<file path="src/rtl/monitor_vitais.sv">
// monitor_vitais: tracks the pet's vital meters (fome, sono, tedio) on a
// prescaled time tick according to the controller's current activity, flags
// an alert level and raises a sticky death flag back to the controller.
// Optional feature macro: MONITOR_VITAIS_TEDIO_EN builds the boredom meter;
// when undefined, tedio is tied to 0 and ignored by alerta and death.
module monitor_vitais #(
  parameter int unsigned TICK_DIV     = 50_000_000,
  parameter int unsigned ALERTA_NIVEL = 12
) (
  input  logic       clk,
  input  logic       rst_n,
  input  logic [2:0] estado,
  output logic [3:0] fome,
  output logic [3:0] sono,
  output logic [3:0] tedio,
  output logic       alerta,
  output logic       morreu
);

  localparam int unsigned MW = 4;
  localparam int unsigned CW = (TICK_DIV > 1) ? $clog2(TICK_DIV) : 1;
  localparam logic [CW-1:0] CNT_LAST = CW'(TICK_DIV - 1);
  localparam logic [MW-1:0] M_MAX    = '1;
  localparam logic [MW-1:0] M_ALERTA = MW'(ALERTA_NIVEL);

  // Controller state encodings; anything not listed behaves as IDLE.
  localparam logic [2:0] ST_DORMINDO = 3'b001;
  localparam logic [2:0] ST_COMENDO  = 3'b010;
  localparam logic [2:0] ST_AULA     = 3'b011;
  localparam logic [2:0] ST_MORTO    = 3'b100;

  logic [CW-1:0] cnt;
  logic          tick;
  logic          upd;
  logic          any_max;
  logic [MW-1:0] fome_d;
  logic [MW-1:0] sono_d;

  function automatic logic [MW-1:0] sat_inc(input logic [MW-1:0] v);
    return (v == M_MAX) ? v : v + MW'(1);
  endfunction

  function automatic logic [MW-1:0] sat_dec2(input logic [MW-1:0] v);
    return (v < MW'(2)) ? '0 : v - MW'(2);
  endfunction

  // Free-running prescaler, wraps after TICK_DIV cycles in every state.
  always_ff @(posedge clk or negedge rst_n) begin
    if (!rst_n) begin
      cnt <= '0;
    end else if (tick) begin
      cnt <= '0;
    end else begin
      cnt <= cnt + CW'(1);
    end
  end

  assign tick = (cnt == CNT_LAST);
  // A dead pet's meters are frozen regardless of estado.
  assign upd  = tick && !morreu;

  // Next values for hunger and sleepiness from the activity sampled this cycle.
  always_comb begin
    fome_d = fome;
    sono_d = sono;
    if (upd) begin
      case (estado)
        ST_DORMINDO: begin
          fome_d = sat_inc(fome);
          sono_d = sat_dec2(sono);
        end
        ST_COMENDO: begin
          fome_d = sat_dec2(fome);
          sono_d = sat_inc(sono);
        end
        ST_AULA: begin
          fome_d = sat_inc(fome);
          sono_d = sat_inc(sono);
        end
        ST_MORTO: begin
        end
        default: begin
          fome_d = sat_inc(fome);
          sono_d = sat_inc(sono);
        end
      endcase
    end
  end

  // Hunger and sleepiness registers.
  always_ff @(posedge clk or negedge rst_n) begin
    if (!rst_n) begin
      fome <= '0;
      sono <= '0;
    end else begin
      fome <= fome_d;
      sono <= sono_d;
    end
  end

`ifdef MONITOR_VITAIS_TEDIO_EN
  logic [MW-1:0] tedio_d;

  // Next boredom value: teaching relieves it, sleep and death leave it alone.
  always_comb begin
    tedio_d = tedio;
    if (upd) begin
      case (estado)
        ST_DORMINDO: tedio_d = tedio;
        ST_MORTO:    tedio_d = tedio;
        ST_AULA:     tedio_d = sat_dec2(tedio);
        default:     tedio_d = sat_inc(tedio);
      endcase
    end
  end

  // Boredom register.
  always_ff @(posedge clk or negedge rst_n) begin
    if (!rst_n) begin
      tedio <= '0;
    end else begin
      tedio <= tedio_d;
    end
  end

  assign any_max = (fome == M_MAX) || (sono == M_MAX) || (tedio == M_MAX);
  assign alerta  = (fome >= M_ALERTA) || (sono >= M_ALERTA) || (tedio >= M_ALERTA);
`else
  assign tedio   = '0;
  assign any_max = (fome == M_MAX) || (sono == M_MAX);
  assign alerta  = (fome >= M_ALERTA) || (sono >= M_ALERTA);
`endif

  // Sticky death flag, set one cycle after any live meter reads full.
  always_ff @(posedge clk or negedge rst_n) begin
    if (!rst_n) begin
      morreu <= 1'b0;
    end else if (!morreu && any_max) begin
      morreu <= 1'b1;
    end
  end

endmodule

</file>
<file path="config.mk">
export PLATFORM = asap7
export DESIGN_NAME = monitor_vitais
export DESIGN_NICKNAME = d
export VERILOG_FILES = /design/src/rtl/monitor_vitais.sv
export SDC_FILE = /design/constraint.sdc
export NUM_CORES = 1
export LEC_CHECK = 0
export BUFFER_PORTS_ARGS = -buffer_cell BUFx4_ASAP7_75t_R
export CAP_MARGIN = 20
export CORE_MARGIN = 1.5
export CORE_UTILIZATION = 50
export CORNER = BC
export DETAILED_ROUTE_END_ITERATION = 10
export GPL_TIMING_DRIVEN = 0
export PLACE_DENSITY = 0.75
export SLEW_MARGIN = 20
export SYNTH_ARGS = -nofsm -noshare
export SYNTH_HDL_FRONTEND = slang
export SYNTH_SLANG_ARGS = --single-unit
</file>
<file path="constraint.sdc">
# times in ps, capacitances in fF
create_clock -name clk -period 300 [get_ports clk]
set_input_delay 30 -clock clk [delete_from_list [all_inputs] [get_ports clk]]
set_output_delay 30 -clock clk [all_outputs]
set_load 2 [all_outputs]
</file>
* Yosys cells after proc, flatten, opt, wreduce, memory -nomap -nowiden
Cells that the tools add are included.
Word-level totals: register bits 35, input port bits 5, output and inout bits 14, logic and storage cells 36
Operators by class: reduce and logical (&&, ||, !) cells 7, add/sub/neg operators 5, muxes and demuxes 7, bitwise operators 1, equal/unequal tests 8, order comparisons 4
Operators by type and width (count):
- $add 26x1->26 const B | 1
- $eq 26x26->1 const B | 1
- $mux 26 | 1
- $mux 4 | 4
- $pmux 4 s2 | 2
- $add 4x1->4 const B | 2
- $eq 4x4->1 const B | 2
- $ge 4x4->1 const B | 2
- $lt 4x2->1 const B | 2
- $sub 4x2->4 const B | 2
- $reduce_and 3->1 | 2
- $ne 2x1->1 const B | 2
- $eq 3x1->1 const B | 1
- $eq 3x2->1 const B | 1
- $eq 3x3->1 const B | 1
- $logic_and 1x1->1 | 2
- $logic_or 1x1->1 | 2
- $logic_not 1->1 | 1
- $not 1->1 | 1

* Logic depth before layout (Yosys ltp)
Gate-level depths: netlist (run 1).
depth in word-level cells 3, gate-level depth with buffers 6, mapped depth without buffers 6

* Worst setup path before layout (run 1)
No wires, ideal clock.
path type reg-to-reg, from reg cnt[0], to reg cnt[14], data arrival time 221.5 ps, cell stages (with the launch flop) 7, path buffers 0, setup time 14.7 ps, slack 63.8 ps, clock period less this slack 236.2 ps, required time 285.3 ps, cell sequence DFFASRHQNx1 > OR4x2 > OR2x2 > OR3x1 > OR3x1 > XOR2x2 > AND2x2
On the way: cells in the longest elaborated chain, start to end 2, elaborated cells on any way between the ends 3, those cells by class add/sub (1); eq/ne (1); mux (1)
RTL lines:
- from (decl) | line 32 | logic [CW-1:0] cnt;
- from (signal assigned) | line 54 | cnt <= cnt + CW'(1);
- $add 26x1->26 or $eq 26x26->1 (tied branches) | line 54, 58
- $mux 26 (*) | line 51 | end else if (tick) begin
Mark *: on every way between the ends. The rest lies on a longest branch, timed or not. A chain may end at the register's enable or synchronous reset.

* Worst setup path after layout (run 1)
Ends and elaborated chain as after synthesis.

==> results of run 1 <==
## repair_timing
item                                    CTS  global route
gates resized for setup                   0             0
hold buffers                              1             0
endpoints found under the hold margin     2             0
endpoints found under the setup margin    0             0
setup buffers                             0             0
## Yosys cell counts, drive strengths merged
master and number:
OA21 6, NAND2 8, OR2 7, AOI21 4, XNOR2 6, OA211 4
DFFASRHQN 35, NAND3 1, NOR2 6, AND2 6, AND4 1, NOR3 1
OR3 18, AND3 12, OR4 14, AO21 6, OAI21 14, INV 23
AO221 1, TIELO 1, BUF 4, AOI211 1, TIEHI 1, AO32 1
OR5 1, AND5 1, XOR2 6, OAI22 2, AO22 2
## state kept, by name (all words and copies together) (netlist names)
signal / cells
morreu: 1
cnt: 26
sono: 4
fome: 4
## critical path, stage by stage (launching register included)
cell,delay (ps)
DFFASRHQNx1,58
OR4x2,45
OR2x2,27
OR3x1,36
OR3x1,33
XOR2x2,27
AND2x2,14
## power by group
group          internal, W   total, W  switching (W)
combinational   0.00000442  0.0000160      0.0000116
sequential        0.000110   0.000110              0
clock            0.0000898   0.000149      0.0000595
total             0.000204   0.000275      0.0000711
## how the worst min path moves through the flow
stage / endpoint / cells past startpoint
3_3_place_gp: sono[2]$_DFFE_PN0P_ / 1
3_5_place_dp: sono[0]$_DFFE_PN0P_ / 1
6_report: sono[0]$_DFFE_PN0P_ / 2
4_1_cts: sono[0]$_DFFE_PN0P_ / 2
2_1_floorplan: cnt[0]$_DFF_PN0_ / 0
5_1_grt: sono[0]$_DFFE_PN0P_ / 2
## per-stage QoR
| step | power, W | worst slack [ps] | cells |
|---|---|---|---|
| after global placement | 0.000129 | 52.3 | 298 |
| after CTS | 0.000276 | 46.3 | 307 |
| after detailed placement | 0.000129 | 50.6 | 298 |
| after global routing | 0.000282 | 40.3 | 307 |
| final | 0.000275 | 46.8 | 307 |
| after floorplan | 0.000123 | 63.8 | 230 |
## layer usage
| layer | up-vias | part of all wire | track usage |
|---|---|---|---|
| M1 | 750 | - | - |
| M2 | 1104 | 0.40 | 0.122 |
| M3 | 93 | 0.50 | 0.106 |
| M4 | 23 | 0.068 | 0.0196 |
| M5 | 0 | 0.032 | 0.0184 |
| M6 | 0 | 0 | 0 |
| M7 | - | 0 | 0 |
## kinds of logic (layout without fill, tap and decap cells)
group / count (synthesis) / count (layout) / share of synthesized area
AOI/OAI and AO/OA: 41 / 41 / 0.166
xor gates and xnor gates: 12 / 12 / 0.0676
buffers and inverters: 27 / 50 / 0.0461
DFF: 35 / 35 / 0.466
other: 2 / 39 / 0.00307
and+or+nand+nor: 76 / 76 / 0.252
## cell type report
cell class / instances / area, um2 / area share
inverter: 23 / 1.02 / 0.0298
tap: 54 / 1.57 / 0.0460
multi-input combinational: 129 / 13.8 / 0.404
clock buffer: 8 / 1.06 / 0.0311
timing repair buffer: 15 / 1.50 / 0.0438
tie: 39 / 1.71 / 0.0498
buffer: 4 / 0.292 / 0.00851
sequential: 35 / 13.3 / 0.387
==> results.sh, run 1 <==
export IMPL_fin_nets=257
export IMPL_ys_ff_latch=35
export IMPL_rrSetupSlack_ps=47
export IMPL_grt_max_degree=36
export IMPL_fin_util=0.626
export IMPL_io_pins=19
export IMPL_leakage_nw=18.6
export IMPL_maxSlewHeadroom=0.802
export IMPL_report_final_setup_viol=0
export IMPL_hold_violations=0
export IMPL_status="finished, final reports clean"
export IMPL_hold_ws_ps=9.17
export IMPL_grt_overflow=0
export IMPL_route_m3_wl_um=234
export IMPL_fill_cells=329
export IMPL_crit_end="cnt[14]$_DFF_PN0_"
export IMPL_rows=27
export IMPL_fp_dieW_um=10.5
export IMPL_synth_top_area_cell="DFFASRHQNx1"
export IMPL_fmax_ghz=3.95
export IMPL_fin_crit_ps=253
export IMPL_synth_yosys_warnings=1
export IMPL_startpoint_type="flop"
export IMPL_synth_cell_types=33
export IMPL_power_density_nw_per_um2=8040
export IMPL_reg2reg_to="cnt[14]$_DFF_PN0_"
export IMPL_via_per_inst=6.42
export IMPL_die_h_um=10.5
export IMPL_start_util=0.521
export IMPL_crit_fanout=6
export IMPL_hpwlAfterDp_um=359
export IMPL_ys_seq_area_frac=0.466
export IMPL_path_class="flop to flop"
export IMPL_setup_tns_ps=0
export IMPL_dr_first_iter_drc_count=30
export IMPL_diodes=0
export IMPL_rsz0062_at_grt="no"
export IMPL_wirelength_um=471
export IMPL_peakVddDrop_mv=1.88
export IMPL_rr_startpoint="cnt[0]$_DFF_PN0_"
export IMPL_path_clk_slew_ps=24
export IMPL_clkLatencyLatePin_ps=38
export IMPL_wl_m4_um=32
export IMPL_critPathArrivalTime_ps=279
export IMPL_place_congestion=0.534
export IMPL_cp_end_kind="flop"
export IMPL_skew_ps=3.55
export IMPL_num_vias=1970
export IMPL_syn_area_um2=28.5
export IMPL_maxCapViolations=0
export IMPL_worst_slew_pin_slew_ps=63.4
export IMPL_clock_sinks=35
export IMPL_yosysTopAreaCellShare=0.466
export IMPL_io_buffers=14
export IMPL_grt_use_total=0.0544
export IMPL_cts_max_path_buffers=2
export IMPL_clockRootBuffer="BUFx2"
export IMPL_slew_viol_final=0
export IMPL_min_period_over_period=0.844
export IMPL_stdcell_area_um2=34.2
export IMPL_wl_m2_um=189
export IMPL_core_um2=54.7
export IMPL_synth_cells=193
export IMPL_tritoncts="done"
export IMPL_area_growth_pct=20.2
export IMPL_placed_cell_area_um2=33.1
export IMPL_detailedRoute_firstPassIterationCount=3
export IMPL_final_cell_mix="35 x DFFASRHQNx1, 35 x TIEHIx1, 22 x INVx1"
export IMPL_fp_dieArea_um2=111
export IMPL_hold_class="input pin to asynchronous set/reset pin"
export IMPL_antenna_left=0
export IMPL_drive_above_1_share=0.285
export IMPL_first_global_vias=1801
export IMPL_cp_required_ps=326
export IMPL_grt_pass1_wl_um=788
export IMPL_r2r_cells=6
export IMPL_synth_area_top_cells="DFFASRHQNx1 47%, OAI21x1 5.7%, OR3x1 4.3%"
export IMPL_syn_avg_cell_area_um2=0.148
export IMPL_wire_per_inst_um=1.53
export IMPL_drc=0
export IMPL_critPathLaunch="cnt[0]$_DFF_PN0_"
export IMPL_h_tree_depth=2
export IMPL_cts_buffers=5
Note: power is estimated with default switching activity, not from simulation.
==> run 2: changes to the inputs <==
- PLACE_DENSITY: 0.75 -> 0.77
- clock period: 300 -> 210 ps (I/O delays scaled with it)
==> results.sh, run 2 (synthesized netlist as in run 1, its figures left out) <==
export IMPL_status="finished, violations left"
export IMPL_failed_checks="setup timing"
export IMPL_cpMaxStageDelayCell="DFFASRHQNx1"
export IMPL_startpoint_type="flop"
export IMPL_cts_max_path_buffers=2
export IMPL_hold_violations=0
export IMPL_hold_class="input pin to asynchronous set/reset pin"
export IMPL_crit_fanout=3
export IMPL_comb_power_share=0.068
export IMPL_rows=27
export IMPL_global_route_usage_m4=0.0160
export IMPL_cp_required_ps=235
export IMPL_skew_ps=3.95
export IMPL_antenna_left=0
export IMPL_crit_family="simple AND/OR/NAND/NOR gates"
export IMPL_setup_tns_ps=-35.3
export IMPL_p_sw_frac=0.289
export IMPL_core_um2=54.7
export IMPL_die_h_um=10.5
export IMPL_m3_usage=0.117
export IMPL_tritoncts="done"
export IMPL_rsz0062_at_grt="yes"
export IMPL_drc=0
export IMPL_min_period_over_period=1.05
export IMPL_timing_final_ws_setup_ps=-9.62
export IMPL_fin_cells=341
export IMPL_final_cell_mix="35 x DFFASRHQNx1, 35 x TIEHIx1, 33 x BUFx3"
export IMPL_diodes=0
export IMPL_fmax_ghz=4.55
export IMPL_clkLatencyLatePin_ps=38
export IMPL_largest_register="cnt"
export IMPL_first_global_vias=1833
export IMPL_grt_use_total=0.0590
export IMPL_peakVddDrop_mv=3.17
export IMPL_largest_registers="cnt x26, fome x4, sono x4"
export IMPL_fin_util=0.681
export IMPL_p_clk_frac=0.466
export IMPL_fp_dieW_um=10.5
export IMPL_leakage_nw=23.9
export IMPL_switching_power_w=0.0000977
export IMPL_p_total_w=0.000337
export IMPL_num_vias=2117
export IMPL_io_pins=19
export IMPL_maxCapViolations=0
export IMPL_detailedRoute_firstPassIterationCount=2
export IMPL_grt_overflow=0
export IMPL_hpwlAfterDp_um=351
export IMPL_place_inst=298
export IMPL_clockRootBuffer="BUFx2"
export IMPL_p_seq_frac=0.466
export IMPL_critPathArrivalTime_ps=245
export IMPL_grt_max_degree=36
export IMPL_cp_common_cell="OR4x1"
export IMPL_max_stage_delay_ps=49
export IMPL_path_clk_slew_ps=23
export IMPL_p_int_w=0.000240
export IMPL_dr_first_iter_drc_count=32
export IMPL_via_per_inst=6.21
export IMPL_h_tree_depth=2
export IMPL_path_cells="OR4x1 > OR4x1 > OR3x2 > OR4x1 > OAI21x1 > AO221x2"
export IMPL_place_ws_ps=-34.0
export IMPL_path_class="flop to flop"
export IMPL_io_buffers=14
export IMPL_worst_slew_pin_slew_ps=66.9
export IMPL_maxSlewHeadroom=0.791
export IMPL_report_final_setup_viol=9
export IMPL_place_congestion=0.540
export IMPL_cp_end_kind="flop"
export IMPL_wire_per_inst_um=1.52
export IMPL_largest_reg_flops=26
export IMPL_slew_viol_final=0
export IMPL_grt_use_m2=0.134
export IMPL_clock_sinks=35
export IMPL_grt_pass1_wl_um=849
export IMPL_start_util=0.521
export IMPL_grt_busiest_layer="M2"
export IMPL_area_growth_pct=30.8
export IMPL_cp_num_buf_inv=0
export IMPL_fin_crit_ps=220
export IMPL_fin_nets=291
export IMPL_fp_dieArea_um2=111
export IMPL_cts_buffers=5
export IMPL_wirelength_um=520
export IMPL_drive_above_1_share=0.383
export IMPL_power_density_nw_per_um2=9050
run 2: worst register-to-register path, stage by stage, from the launching register on:
cell and delay (ps):
DFFASRHQNx1 49, OR4x1 35, OR4x1 29, OR3x2 27, OR4x1 34, OAI21x1 12, AO221x2 22
run 2: area by class of cell:
cell class	instances	area (um2)
Clock buffer	8	0.744
Tie cell	39	1.71
Inverter	23	1.02
Buffer	4	0.292
Fill cell	284	17.5
Sequential cell	35	13.3
Timing Repair Buffer	49	4.53
Tap cell	54	1.57
Multi-Input combinational cell	129	14.1
run 2: routing by layer:
metal  wire [um]  vias to the layer above
M1             -                      817
M2           199                     1160
M3           262                      115
M4            40                       25
M5            18                        0
M6             0                        0
M7             0                        -
run 2: final timing paths:
| kind | from | to | slack [ps] | cells past startpoint |
|---|---|---|---|---|
| setup / recovery | cnt[23]$_DFF_PN0_ | fome[2]$_DFFE_PN0P_ | -10 | 6 |
| hold / removal | rst_n | sono[0]$_DFFE_PN0P_ | 2 | 2 |
| setup reg to reg | cnt[23]$_DFF_PN0_ | fome[2]$_DFFE_PN0P_ | -10 | 6 |
| hold reg to reg | cnt[0]$_DFF_PN0_ | cnt[0]$_DFF_PN0_ | 47 | 1 |
| max in group asynchronous | rst_n | cnt[6]$_DFF_PN0_ | 189 | 2 |
| min in group clk | estado[1] | sono[0]$_DFFE_PN0P_ | 31 | 4 |
run 2: power by group through the flow:
stage / clock network [W] / registers [W] / logic (W)
after floorplan: 0 / 0.000163 / 0.0000136
after global placement: 0 / 0.000163 / 0.0000220
after detailed placement: 0 / 0.000163 / 0.0000221
after CTS: 0.000158 / 0.000157 / 0.0000225
after global routing: 0.000166 / 0.000157 / 0.0000246
final: 0.000157 / 0.000157 / 0.0000229
run 2: repair_timing:
| item | CTS | global route |
|---|---|---|
| gates resized for setup | 3 | 3 |
| hold endpoints to repair | 35 | 0 |
| pin swaps | 16 | 10 |
| setup buffers | 27 | 7 |
| endpoints found under the setup margin | 17 | 15 |
| hold buffers | 1 | 0 |
run 2: through the flow:
| step | hold slack [ps] | cell area, um2 |
|---|---|---|
| final | 1.93 | 37.3 |
| after global routing | 2.54 | 37.3 |
| after floorplan | 4.10 | 30.1 |
| after global placement | 32.8 | 33.1 |
| after detailed placement | 32.9 | 33.1 |
| after CTS | 3.46 | 36.4 |
